$ cat config.mk
export PLATFORM = asap7
export DESIGN_NAME = prf_free_list
export DESIGN_NICKNAME = d
export VERILOG_FILES = /design/src/rtl/prf_free_list.sv
export SDC_FILE = /design/constraint.sdc
export NUM_CORES = 1
export LEC_CHECK = 0
export BUFFER_PORTS_ARGS = -buffer_cell BUFx2_ASAP7_75t_R
export CELL_PAD_IN_SITES_DETAIL_PLACEMENT = 1
export CELL_PAD_IN_SITES_GLOBAL_PLACEMENT = 1
export CORE_AREA = 1 1 28.9 29.1
export CORNER = TC
export CTS_CLUSTER_DIAMETER = 40
export DETAILED_ROUTE_END_ITERATION = 7
export DIE_AREA = 0 0 29.9 30.1
export GPL_TIMING_DRIVEN = 0
export PLACE_DENSITY = 0.94
export SETUP_SLACK_MARGIN = 40.0
export SKIP_LAST_GASP = 1
export SLEW_MARGIN = 20
export SYNTH_ARGS = -nofsm -noshare
export SYNTH_HDL_FRONTEND = slang
export SYNTH_SLANG_ARGS = --single-unit
$ cat constraint.sdc
# times in ps, capacitances in fF
create_clock -name clock -period 470 [get_ports clock]
set_clock_uncertainty 20 [all_clocks]
set_input_delay 23.5 -clock clock [delete_from_list [all_inputs] [get_ports clock]]
set_output_delay 23.5 -clock clock [all_outputs]
set_load 0.5 [all_outputs]
$ cat src/rtl/prf_free_list.sv
// Circular free list of physical-register tags, refilled from the RRAT bitmap after a mispredict.
// Optional PRF_FL_DUAL_SCAN_EN: recovery scans two bitmap bits per cycle.
module prf_free_list #(
    parameter int unsigned PRF_SIZE  = 64,
    parameter int unsigned PRF_WIDTH = 6,
    parameter int unsigned ARF_SIZE  = 32
) (
    input  logic                 clock,
    input  logic                 reset,
    input  logic                 RRAT_free_valid_in,
    input  logic [PRF_WIDTH-1:0] RRAT_free_PRF_num_in,
    input  logic                 RAT_alloc_req_in,
    input  logic                 mispredict_in,
    input  logic [PRF_SIZE-1:0]  RRAT_PRF_FL_in,
    output logic                 FL_alloc_valid_out,
    output logic [PRF_WIDTH-1:0] FL_alloc_PRF_num_out,
    output logic [PRF_WIDTH:0]   FL_count_out,
    output logic                 FL_recovering_out,
    output logic                 FL_error_out
);
    localparam int unsigned FreeMax = PRF_SIZE - ARF_SIZE;
    localparam logic [PRF_WIDTH:0] CountMax = (PRF_WIDTH+1)'(FreeMax);

    typedef enum logic {StIdle, StRecover} state_e;

    logic [PRF_WIDTH-1:0] r_mem [PRF_SIZE];
    logic [PRF_WIDTH-1:0] r_head, r_tail, r_idx;
    logic [PRF_WIDTH:0]   r_count;
    logic [PRF_SIZE-1:0]  r_bitmap;
    logic                 r_error;
    state_e               r_state;

    state_e               w_state_d;
    logic [PRF_WIDTH-1:0] w_head_d, w_tail_d, w_idx_d;
    logic [PRF_WIDTH:0]   w_count_d;
    logic [PRF_SIZE-1:0]  w_bitmap_d, w_onehot;
    logic                 w_error_d, w_pop, w_push_ok;
    logic                 w_we0;
    logic [PRF_WIDTH-1:0] w_wa0, w_wd0;
`ifdef PRF_FL_DUAL_SCAN_EN
    logic                 w_we1;
    logic [PRF_WIDTH-1:0] w_wa1, w_wd1;
`endif

    assign FL_alloc_valid_out   = (r_state == StIdle) && (r_count != '0);
    assign FL_alloc_PRF_num_out = r_mem[r_head];
    assign FL_count_out         = r_count;
    assign FL_recovering_out    = (r_state == StRecover);
    assign FL_error_out         = r_error;

    always_comb begin
        w_state_d  = r_state;
        w_head_d   = r_head;
        w_tail_d   = r_tail;
        w_idx_d    = r_idx;
        w_count_d  = r_count;
        w_bitmap_d = r_bitmap;
        w_error_d  = r_error;
        w_we0      = 1'b0;
        w_wa0      = r_tail;
        w_wd0      = RRAT_free_PRF_num_in;
`ifdef PRF_FL_DUAL_SCAN_EN
        w_we1      = 1'b0;
        w_wa1      = r_tail;
        w_wd1      = r_idx + PRF_WIDTH'(1);
`endif
        w_pop      = RAT_alloc_req_in && FL_alloc_valid_out;
        w_push_ok  = 1'b0;
        w_onehot   = '0;
        w_onehot[RRAT_free_PRF_num_in] = RRAT_free_valid_in;

        if (mispredict_in) begin
            // A tag freed in the flush cycle is folded into the rebuild rather than pushed.
            w_bitmap_d = RRAT_PRF_FL_in | w_onehot;
            w_head_d   = '0;
            w_tail_d   = '0;
            w_count_d  = '0;
            w_idx_d    = '0;
            w_state_d  = StRecover;
        end else if (r_state == StRecover) begin
            if (RRAT_free_valid_in) w_error_d = 1'b1;
            w_we0 = r_bitmap[r_idx];
            w_wd0 = r_idx;
`ifdef PRF_FL_DUAL_SCAN_EN
            // Upper bit lands right after the lower one so ascending order is kept.
            w_we1     = r_bitmap[w_wd1];
            w_wa1     = r_tail + PRF_WIDTH'(w_we0);
            w_tail_d  = r_tail + PRF_WIDTH'(w_we0) + PRF_WIDTH'(w_we1);
            w_count_d = r_count + (PRF_WIDTH+1)'(w_we0) + (PRF_WIDTH+1)'(w_we1);
            w_idx_d   = r_idx + PRF_WIDTH'(2);
            if (r_idx == PRF_WIDTH'(PRF_SIZE - 2)) w_state_d = StIdle;
`else
            w_tail_d  = r_tail + PRF_WIDTH'(w_we0);
            w_count_d = r_count + (PRF_WIDTH+1)'(w_we0);
            w_idx_d   = r_idx + PRF_WIDTH'(1);
            if (r_idx == PRF_WIDTH'(PRF_SIZE - 1)) w_state_d = StIdle;
`endif
        end else begin
            if (RRAT_free_valid_in) begin
                if (r_count == CountMax) begin
                    w_error_d = 1'b1;
                end else begin
                    w_push_ok = 1'b1;
                end
            end
            w_we0     = w_push_ok;
            w_tail_d  = r_tail + PRF_WIDTH'(w_push_ok);
            w_head_d  = r_head + PRF_WIDTH'(w_pop);
            w_count_d = r_count + (PRF_WIDTH+1)'(w_push_ok) - (PRF_WIDTH+1)'(w_pop);
        end
    end

    always_ff @(posedge clock) begin
        if (reset) begin
            r_state  <= StIdle;
            r_head   <= '0;
            r_tail   <= PRF_WIDTH'(FreeMax);
            r_idx    <= '0;
            r_count  <= CountMax;
            r_bitmap <= '0;
            r_error  <= 1'b0;
        end else begin
            r_state  <= w_state_d;
            r_head   <= w_head_d;
            r_tail   <= w_tail_d;
            r_idx    <= w_idx_d;
            r_count  <= w_count_d;
            r_bitmap <= w_bitmap_d;
            r_error  <= w_error_d;
        end
    end

    always_ff @(posedge clock) begin
        if (reset) begin
            for (int unsigned i = 0; i < PRF_SIZE; i++) begin
                r_mem[i] <= (i < FreeMax) ? PRF_WIDTH'(ARF_SIZE + i) : '0;
            end
        end else begin
            if (w_we0) r_mem[w_wa0] <= w_wd0;
`ifdef PRF_FL_DUAL_SCAN_EN
            if (w_we1) r_mem[w_wa1] <= w_wd1;
`endif
        end
    end

endmodule

==> key figures, run 1 <==
Outcome
  – Outcome: finished with violations
  – Failing checks: setup timing

Drt
  – Routed WL: roughly 17,000 um
  – Drt initial violations: approximately 1,000
  – WL M3: between 8000 and 9000 um
  – Pre-Repair DR Iteration Count: 5
  – Via Count: approximately 39,000
  – Via density: 9.59
  – M4 WL post-DR: 2630 um
  – Post-DRT Antenna Nets: 0
  – DRC: 0
  – WL M2: between 4000 and 5000 um
  – Routed WL per cell: 4.22 um

Job
  – Max-cap violation count: 0

Floorplan
  – Core box area: between 700 and 800 um^2
  – I/O pins: between 90 and 100
  – Die ar.: roughly 900 um^2
  – Die Y: 30.1 um
  – Rows: ~100
  – Die width: 29.9 um
  – Initial core utilization: 0.498

Critical path
  – Kind of critical path: flip-flop to output port
  – Arr. time, crit path: 475 ps
  – CP max stage delay: roughly 55 ps
  – Critical path buffer and inverter count: 4
  – Worst EP required: 427 ps
  – Crit path launch type: flip-flop
  – Critical path capture point type: output port
  – Critical-path cell list: BUFx6f, BUFx6f, BUFx4f, OA211x2, OR3x1, AND3x1, OR3x1, OA211x2, AO21x1, BUFx2
  – Cell family with most CP delay: compound AO/OA/AOI/OAI gates
  – Crit-path max FO: 10
  – Flop2flop setup slack: -36 ps
  – Slowest cell on the critical path: DFFHQNx1
  – Worst R2R Start: r_idx[1]

Final layout
  – Design area: 466 um^2
  – Syn-to-layout area delta: 20.8%
  – Share of post-route cells with drive strength above 1: 0.419
  – Final design utilization: 0.602
  – Post-layout nets: 3,828
  – Finished Layout Cells: ~4,000
  – # fillers: 5,530
  – Ant. Diodes: 0

Timing
  – Slew margin rel.: 0.549
  – Fin. Hold Viols: 0
  – Final worst setup slack: -48.4 ps
  – Setup violations, final: 336
  – Slew @ Worst Pin: 144 ps
  – Fin crit share: 1.10
  – Unrepaired setup endpoints after global routing: true
  – Max frequency: 1.93 GHz
  – Fin crit period: 518 ps
  – Final slew viol count: 0
  – Setup TNS Final: -6322 ps

Yosys
  – Netlist cell types: 42
  – Top_reg_cell synth: DFFHQNx1
  – Mapped Cells: 3,246
  – Cell with the most instances after synthesis: AO21x1
  – #FFs+latches synth: 481
  – Top post-synthesis cells by area: DFFHQNx1 36%, OA211x2 14%, AO21x1 12%
  – Commonest cells post-synth: 510 x AO21x1, 481 x DFFHQNx1, 465 x OA211x2
  – Avg Inst Size Synth: 0.119 um^2
  – Yosys warnings: 1
  – Share of the synthesized area in the top cell type: 0.363
  – Synth async-reset ratio: 0
  – Sequential share of the synthesized area: 0.363
  – Cell taking the most area after synthesis: DFFHQNx1
  – Net Count, Synth: 3,322
  – Post-synthesis cell area: just under 400 um^2

Placement
  – Inst Count DP: 3,591
  – Placement Setup Slack: around 9.4 ps
  – Dpl hpwl: 9040 um
  – Port-buffer cells: 87
  – Placed Area: 400 um^2
  – GP Congestion: slightly below 0.7

Global routing
  – First-pass GRT wire length: 21,800 um
  – Largest net degree at the start of global routing: 24
  – GRT Resource Usage Total: 0.202
  – Vias in the first global route: around 34,000
  – Grt ovf: 0

Clocking
  – Clock slew at reported path FFs: 23 ps
  – Clk sink count: 481
  – H-tree levels: 1
  – CTS Buffer Depth: 3
  – Clock Latency Late Sink: 108 ps
  – Cts bufs inserted: 27
  – CTS tree: built
  – Root Driver: BUFx8

Worst hold path
  – Worst min path class: input pin to flip-flop
  – HP Start: RRAT_PRF_FL_in[23]

Power
  – Pwr Density: 6250 nW/um^2
  – Max VDD drop: 3.86 mV
  – P_leak: 0.504 uW
==> worst paths after layout <==
kind	to	cells past startpoint
hold reg to reg	flip-flop	2
hold / removal	r_bitmap[23]	7
setup / recovery	FL_alloc_PRF_num_out[4]	10
setup reg to reg	r_mem[10][3]	15
==> layer usage <==
layer	global-route usage	share of wire	vias to the layer above
M1	-	-	12225
M4	0.0664	0.15	1125
M3	0.434	0.49	4689
M5	0.0925	0.087	77
M2	0.381	0.26	20467
M7	0.0118	0.0089	-
M6	0.00308	0.0027	49
==> cells by family after synthesis <==
| logic type | share of synthesized area |
|---|---|
| AO/OA/AOI/OAI | 0.323 |
| AND/OR/NAND/NOR | 0.215 |
| buffers and inverters | 0.0949 |
| flip-flops | 0.363 |
| XOR/XNOR | 0.00332 |
| adder cells (fa/ha/maj) | 0.000529 |
==> registers in the layout, summed over array words and instances, names as in the netlist, named ones only <==
register / count
FL_count_out: 7
r_head: 6
r_mem: 384
FL_error_out: 1
r_bitmap: 64
FL_recovering_out: 1
r_tail: 6
r_idx: 6
==> metrics by stage <==
| stage | total power, uW | hold WS, ps |
|---|---|---|
| floorplan | 1550 | 13.9 |
| global placement | 1640 | 44.0 |
| detailed placement | 1650 | 46.1 |
| CTS | 2770 | 1.17 |
| global route | 2920 | 3.64 |
| finish | 2910 | 6.00 |
==> cell usage in the layout, fill, tap and decap left out, types with 7 or more instances in the layout <==
cell,Yosys,routed
AND2x2,42,41
OR3x1,132,132
BUFx16f,0,24
NAND2x1,369,343
NOR2x2,8,34
NOR2x1,163,137
AO21x1,510,509
DFFHQNx1,481,480
AO21x2,10,11
OA21x2,156,156
AND4x1,10,9
AOI21x1,40,40
OR2x2,13,13
BUFx12f,2,99
BUFx4f,2,19
INVx3,0,7
INVx1,338,337
BUFx6f,11,59
AND3x1,173,172
OA211x2,465,465
NAND2x2,0,26
BUFx2,235,536
BUFx3,23,42
==> power by group <==
part           switching (uW)  total [uW]  leakage [uW]  internal (uW)
Clock                     477         977        0.0179            499
Sequential               13.8        1240         0.105           1230
Combinational             347         696         0.381            348
Total                     838        2910         0.504           2070
==> what timing repair did <==
action / CTS / global route
endpoints found under the hold margin: 127 / 0
gates resized for setup: 401 / 102
setup buffers: 32 / 22
pin swaps: 66 / 54
hold buffers: 282 / 0
gates cloned: 43 / 11
endpoints found under the setup margin: 387 / 400
==> area by class of cell <==
type	count	area, um^2	area share
multi-input combinational	2149	212	0.456
sequential	481	140	0.301
timing repair buffer	477	46.2	0.0991
buffer	274	32.9	0.0706
inverter	342	15.1	0.0324
clock buffer	41	11.0	0.0236
tap	258	7.52	0.0161
clock inverter	8	0.729	0.00156
==> tightest hold or removal path: stages <==
cell    delay (ps)
BUFx2           15
BUFx2           17
BUFx2           18
AO21x1          18
BUFx2           18
OA21x2          22
BUFx2           17
Note: power is estimated with default switching activity, not from simulation.
==> run 2, diff against run 1 <==
--- a/config.mk
+++ b/config.mk
@@ -5,6 +5,7 @@
 export SDC_FILE = /design/constraint.sdc
 export NUM_CORES = 1
 export LEC_CHECK = 0
+export ABC_AREA = 0
 export BUFFER_PORTS_ARGS = -buffer_cell BUFx2_ASAP7_75t_R
 export CELL_PAD_IN_SITES_DETAIL_PLACEMENT = 1
 export CELL_PAD_IN_SITES_GLOBAL_PLACEMENT = 1
@@ -15,6 +16,7 @@
 export DIE_AREA = 0 0 29.9 30.1
 export GPL_TIMING_DRIVEN = 0
 export PLACE_DENSITY = 0.94
+export REMOVE_ABC_BUFFERS = 1
 export SETUP_SLACK_MARGIN = 40.0
 export SKIP_LAST_GASP = 1
 export SLEW_MARGIN = 20
==> run 2 against run 1 <==
- the flow still finishes with violations (setup timing)
- hold slack better by 2.5 ps
- worst setup slack worse by 21 ps
- flip-flop and latch count stayed put
- via count is 1.7% higher
- global-route usage is 0.36 points higher
- register-to-register slack worse by 9.8 ps
- first-iteration DRC count is 25% higher
- cell count is 2.5% lower
- clock power is 2% lower
- largest cell class unchanged
==> key figures, run 2 (synthesis gave the netlist of run 1 again) <==
Final layout
  – Post-layout nets: 3,727 (-2.6%)
  – Commonest non-fill, non-tap cell in the layout: AO21x1
  – FF/Latch Area: 141 um^2 (+0.17%)
  – Syn-to-layout area delta: 22.3%
  – Footprint of the multi-input gates: 213 um^2 (+0.30%)
  – Max reg flops: 384 (unchanged)
  – # fillers: 5,327 (-3.7%)
  – Ant. Diodes: 0 (unchanged)
  – Share of post-route cells with drive strength above 1: 0.411 (-0.00878)
  – Most frequent cells in the layout: 502 x AO21x1, 467 x DFFHQNx1, 465 x OA211x2
  – Top reg by flops: r_mem

Timing
  – Max frequency: 1.85 GHz (-3.9%)
  – Slew margin rel.: 0.427 (-0.121)
  – Fin crit share: 1.15 (+0.0452)
  – Fin crit period: 540 ps (+21.3 ps)
  – Slew @ Worst Pin: 183 ps (+38.9 ps)
  – Final worst setup slack: -69.7 ps (-21.3 ps)
  – Worst hold slack: 8.47 ps (+2.46 ps)
  – Setup violations, final: 367 (+9.2%)
  – Final slew viol count: 0 (unchanged)
  – Unrepaired setup endpoints after global routing: true
  – Setup TNS Final: -9651 ps (-3329 ps)
  – Fin. Hold Viols: 0 (unchanged)

Placement
  – Dpl hpwl: 6660 um (-26%)
  – GP Congestion: 0.566 (-18%)
  – Port-buffer cells: 90 (+3.4%)

Floorplan
  – Initial core utilization: 0.498 (unchanged)
  – Rows: 103 (unchanged)
  – Die Y: 30.1 um (unchanged)
  – Die ar.: 900 um^2 (unchanged)
  – I/O pins: 91 (unchanged)
  – Core box area: 775 um^2 (unchanged)
  – Die width: 29.9 um (unchanged)

Power
  – P_leak: 0.530 uW (+5.2%)
  – Combinational power share: 0.240 (about the same)
  – Net switching share of the total power: 0.289 (+0.000739)
  – Max VDD drop: 4.28 mV (+11%)
  – NetSw: 836 uW (-0.31%)
  – Pwr Density: 6130 nW/um^2 (-1.8%)
  – Reg power frac: 0.429 (+0.003)
  – Clock power share: 0.331 (-0.005)
  – Final Power: 2900 uW (-0.57%)
  – Pint: 2060 uW (-0.67%)

Worst hold path
  – Hold path depth: 6 (-1)
  – Worst min path class: input pin to flip-flop
  – HP Start: RRAT_free_PRF_num_in[0]
  – Hold EP: r_mem[17][0]

Outcome
  – Failing checks: setup timing
  – Outcome: finished with violations

Clocking
  – Cts bufs inserted: 26 (-3.7%)
  – H-tree levels: 1 (unchanged)
  – Root Driver: BUFx8
  – CTS Buffer Depth: 3 (unchanged)
  – Clock slew at reported path FFs: 21 ps (-3 ps)
  – CTS tree: built
  – Clock Latency Late Sink: 106 ps (-2 ps)
  – Clk sink count: 481 (unchanged)

Global routing
  – GRT Resource Usage Total: 0.205 (+0.00362)
  – Vias in the first global route: 33,873 (+0.73%)
  – First-pass GRT wire length: 22,400 um (+2.9%)
  – Grt ovf: 0 (unchanged)
  – Largest net degree at the start of global routing: 62 (+160%)

Critical path
  – Worst R2R Start: r_idx[0]
  – Critical-path cell list: BUFx6f, BUFx16f, BUFx6f, NAND2x1, OA211x2, OR3x1, AND3x1, OR3x1, OA211x2, AO21x1, BUFx3
  – Arr. time, crit path: 496 ps (+21 ps)
  – CP max stage delay: 75 ps (+20 ps)
  – Critical path capture point type: output port
  – Crit-path max FO: 16 (+6)
  – Critical path buffer and inverter count: 4 (unchanged)
  – Kind of critical path: flip-flop to output port
  – Slowest cell on the critical path: DFFHQNx3
  – Flop2flop setup slack: -45 ps (-10 ps)
  – Worst EP required: 427 ps (about the same)
  – Crit path launch type: flip-flop
  – Cell family with most CP delay: compound AO/OA/AOI/OAI gates
  – FF-to-FF End: r_mem[23][2]
  – R2R depth: 13 (-2)

Drt
  – Via density: 10.0 (+4.3%)
  – Post-DRT Antenna Nets: 0 (unchanged)
  – Via Count: 39,272 (+1.7%)
  – Drt initial violations: 1,251 (+25%)
  – DRC: 0 (unchanged)
  – Routed WL per cell: 4.56 um (+8.1%)
  – Routed WL: 17,900 um (+5.3%)
  – Pre-Repair DR Iteration Count: 4 (-1)

Job
  – Max-cap violation count: 0 (unchanged)
-- run 2: changes by cell type in the layout (fill, tap and decap cells not counted), moves of 5 or more --
cell      previous run  this run
BUFx3               42        59
BUFx24               3        10
DFFHQNx1           480       467
BUFx4f              19         8
BUFx8                3        12
BUFx2              536       372
BUFx16f             24        56
AO21x2              11        18
BUFx10               3         8
INVx1              337       332
DFFHQNx2             1        11
AO21x1             509       502
-- run 2: how the worst max path moves through the flow --
stage	start	end	cells after the start
after floorplan	flip-flop	FL_alloc_PRF_num_out[1]	7
after global placement	reset	r_mem[20][5]	4
after detailed placement	r_idx[1]	r_mem[60][5]	12
after CTS	flip-flop	FL_alloc_PRF_num_out[2]	10
after global routing	flip-flop	FL_alloc_PRF_num_out[4]	11
final	flip-flop	FL_alloc_PRF_num_out[4]	11
-- run 2: area by class of cell --
| cell class | count | share of cell area |
|---|---|---|
| inverters | 342 | 0.0341 |
| repair inverters | 2 | 0.000494 |
| well taps | 258 | 0.0159 |
| repair buffers | 647 | 0.177 |
| multi-input cells | 2151 | 0.451 |
| flip-flops and latches | 481 | 0.298 |
| clock inverters | 9 | 0.00164 |
| clock buffers | 38 | 0.0221 |
-- run 2: worst reg2reg max path, stage by stage (launching register included) --
cell	delay, ps
DFFHQNx2	72
BUFx6f	27
BUFx4f	24
NAND2x1	20
OA211x2	32
AO21x2	23
NOR3x1	15
OR5x2	65
AO31x2	31
BUFx12f	23
BUFx16f	28
BUFx12f	28
OR4x2	61
OA21x2	34
-- run 2: per-stage QoR --
stage | cells | cell area, um^2 | util | worst slack (ps)
after floorplan | 2972 | 364 | - | -1143
after global placement | 3320 | 378 | 0.488 | -1729
after detailed placement | 3385 | 398 | 0.514 | -207
after CTS | 3895 | 465 | 0.600 | -48.4
after global routing | 3928 | 472 | 0.609 | -73.6
final | 3928 | 472 | 0.609 | -69.7
-- run 2: what timing repair did --
item	in CTS	in global routing
endpoints found under the setup margin	403	401
cloned	77	4
hold buffers	283	0
setup buffers	103	29
resized for setup	300	73
pin swaps	109	73
hold endpoints to repair	178	0
-- run 2: power groups by stage --
stage                     Sequential, uW  Clock (uW)  Combinational, uW
after floorplan                     1290           0                218
final                               1240         959                695
after global placement              1300           0                294
after CTS                           1240         919                605
after detailed placement            1290           0                350
after global routing                1240         966                693
-- run 2: per-layer routing --
layer / share of wire / up-vias / global-route usage / wire [um]
M1: - / 12028 / - / -
M4: 0.15 / 1230 / 0.0498 / 2630
M3: 0.51 / 5272 / 0.464 / 9100
M5: 0.096 / 17 / 0.102 / 1710
M7: 0.0010 / - / 0.00442 / 18
M6: 0.00067 / 7 / 0.000959 / 12
M2: 0.25 / 20718 / 0.378 / 4420
==> run 3, diff against run 2 <==
--- a/config.mk
+++ b/config.mk
@@ -17,7 +17,6 @@
 export GPL_TIMING_DRIVEN = 0
 export PLACE_DENSITY = 0.94
 export REMOVE_ABC_BUFFERS = 1
-export SETUP_SLACK_MARGIN = 40.0
 export SKIP_LAST_GASP = 1
 export SLEW_MARGIN = 20
 export SYNTH_ARGS = -nofsm -noshare
==> run 3 against run 2 <==
- the run still ends with setup timing unresolved
- routed wire length shrank 4.0%
- register-to-register slack got worse by 7 ps
- critical endpoint unchanged
- worst setup slack worse by 3.0 ps
- largest cell class unchanged
- largest power group unchanged
==> key figures, run 3 (synthesis gave the netlist of run 1 again) <==
Drt
  – Routed WL: 17,200 um (-4.0%)
  – Via density: 9.89 (-1.1%)
  – Drt initial violations: 1,208 (-3.4%)
  – Post-DRT Antenna Nets: 0 (unchanged)
  – Via Count: 38,645 (-1.6%)
  – Pre-Repair DR Iteration Count: 7 (+3)
  – Routed WL per cell: 4.39 um (-3.5%)
  – DRC: 0 (unchanged)

Timing
  – Final worst setup slack: -72.6 ps (-2.99 ps)
  – Worst hold slack: 8.17 ps (-0.292 ps)
  – Setup violations, final: 372 (+1.4%)
  – Fin crit share: 1.15 (+0.00637)
  – Unrepaired setup endpoints after global routing: true
  – Max frequency: 1.84 GHz (-0.55%)
  – Slew margin rel.: 0.460 (+0.0326)
  – Fin. Hold Viols: 0 (unchanged)
  – Fin crit period: 543 ps (+2.99 ps)
  – Final slew viol count: 0 (unchanged)
  – Slew @ Worst Pin: 173 ps (-10.4 ps)
  – Setup TNS Final: -12,614 ps (-2964 ps)

Global routing
  – GR Layer Usage M4: 0.0441 (-0.00572)
  – GRT Resource Usage Total: 0.188 (-0.0172)
  – Top Usage Layer GRT: M3
  – Vias in the first global route: 32,629 (-3.7%)
  – Grt ovf: 0 (unchanged)
  – Global routing M3 resource utilization: 0.423 (-0.0402)
  – First-pass GRT wire length: 20,700 um (-7.4%)
  – Largest net degree at the start of global routing: 62 (unchanged)
  – M2 Usage GRT: 0.355 (-0.0233)

Outcome
  – Outcome: finished with violations
  – Failing checks: setup timing

Placement
  – Port-buffer cells: 90 (unchanged)
  – Dpl hpwl: 6660 um (unchanged)
  – Inst Count DP: 3,385 (unchanged)
  – GP Congestion: 0.566 (unchanged)

Clocking
  – Clock Latency Late Sink: 106 ps (about the same)
  – Clk sink count: 481 (unchanged)
  – CTS Buffer Depth: 3 (unchanged)
  – CTS tree: built
  – Clock slew at reported path FFs: 28 ps (+8 ps)
  – Root Driver: BUFx8
  – H-tree levels: 1 (unchanged)
  – Cts bufs inserted: 26 (unchanged)

Critical path
  – Arr. time, crit path: 499 ps (+3 ps)
  – Crit-path max FO: 12 (-4)
  – Worst EP required: 427 ps (about the same)
  – Critical path capture point type: output port
  – Critical-path cell list: BUFx16f, CKINVDCx16, BUFx3, BUFx10, OA211x2, OR3x1, AND3x1, AO21x1, OA211x2, AO21x1, BUFx3
  – Slowest cell on the critical path: DFFHQNx3
  – CP max stage delay: 78 ps (+3 ps)
  – Kind of critical path: flip-flop to output port
  – Crit path launch type: flip-flop

Final layout
  – Commonest non-fill, non-tap cell in the layout: AO21x1
  – Footprint of the multi-input gates: 213 um^2 (-0.15%)
  – Top reg by flops: r_mem
  – Ant. Diodes: 0 (unchanged)
  – Most frequent cells in the layout: 503 x AO21x1, 470 x DFFHQNx1, 465 x OA211x2
  – Finished Layout Cells: 3,908 (-0.51%)
  – FF/Latch Area: 140 um^2 (about the same)
  – Post-layout nets: 3,707 (-0.54%)
  – Syn-to-layout area delta: 21.2%
  – # fillers: 5,318 (-0.17%)
  – Share of post-route cells with drive strength above 1: 0.406 (-0.00487)
  – Max reg flops: 384 (unchanged)

Floorplan
  – Die ar.: 900 um^2 (unchanged)
  – Die Y: 30.1 um (unchanged)
  – Rows: 103 (unchanged)
  – Core box area: 775 um^2 (unchanged)
  – Die width: 29.9 um (unchanged)
  – Initial core utilization: 0.498 (unchanged)
  – I/O pins: 91 (unchanged)

Job
  – Max-cap violation count: 0 (unchanged)

Power
  – P_leak: 0.524 uW (-1.2%)
  – Pwr Density: 6110 nW/um^2 (-0.41%)
  – Final Power: 2860 uW (-1.3%)
  – Max VDD drop: 4.12 mV (-3.8%)

Worst hold path
  – Worst min path class: input pin to flip-flop
-- run 3: cell types whose count changed in the layout (fill, tap and decap cells not counted), moves of 3 or more --
| cell | change |
|---|---|
| BUFx12f | -11 |
| BUFx2 | +3 |
| BUFx6f | -6 |
| BUFx10 | +3 |
| DFFHQNx2 | -3 |
| BUFx3 | -8 |
| DFFHQNx1 | +3 |
-- run 3: metrics by stage --
step / util / instance area [um^2] / setup slack (ps)
3_3_place_gp: 0.488 / 378 / -1729
6_report: 0.604 / 468 / -72.6
2_1_floorplan: - / 364 / -1143
3_5_place_dp: 0.514 / 398 / -207
5_1_grt: 0.604 / 468 / -75.7
4_1_cts: 0.575 / 446 / -48.4
-- run 3: critical path, delay by kind of cell (launching register included) --
family	cells	cell delay [ps]
AO/OA/AOI/OAI	4	136
buffers and inverters	5	113
flip-flops	1	78
AND/OR/NAND/NOR	2	51
-- run 3: layout make-up --
cell class              count  share of cell area
repair inverters            2            0.000499
inverters                 342              0.0343
repair buffers            628               0.170
multi-input cells        2150               0.455
clock inverters             9             0.00165
clock buffers              38              0.0223
flip-flops and latches    481               0.300
well taps                 258              0.0161
-- run 3: report_power, final --
part	switching [uW]	internal [uW]	total, uW	leakage [uW]
clock	482	477	960	0.0171
sequential	19.0	1220	1240	0.106
combinational	321	334	655	0.401
-- run 3: per-layer routing --
layer	wire length, um	vias up
M6	4	2
M2	4230	20322
M1	-	11985
M5	1560	14
M7	0	-
M3	8790	5175
M4	2600	1147
-- run 3: timing repair --
| action | in CTS | in global routing |
|---|---|---|
| pin swaps | 36 | 89 |
| setup buffers | 60 | 58 |
| hold buffers | 286 | 0 |
| endpoints found under the hold margin | 179 | 0 |
| resized for setup | 100 | 242 |
| endpoints found under the setup margin | 403 | 383 |
| cloned | 36 | 39 |
-- run 3: path summary, 6_finish.rpt --
path	startpoint	to	slack (ps)	cells after the start
worst max-delay path	flip-flop	FL_alloc_PRF_num_out[4]	-73	11
worst min-delay path	RRAT_free_PRF_num_in[2]	r_mem[31][2]	8	6
worst max register to register	r_idx[0]	r_mem[55][3]	-52	14
worst min register to register	r_mem[31][5]	r_mem[31][5]	53	2
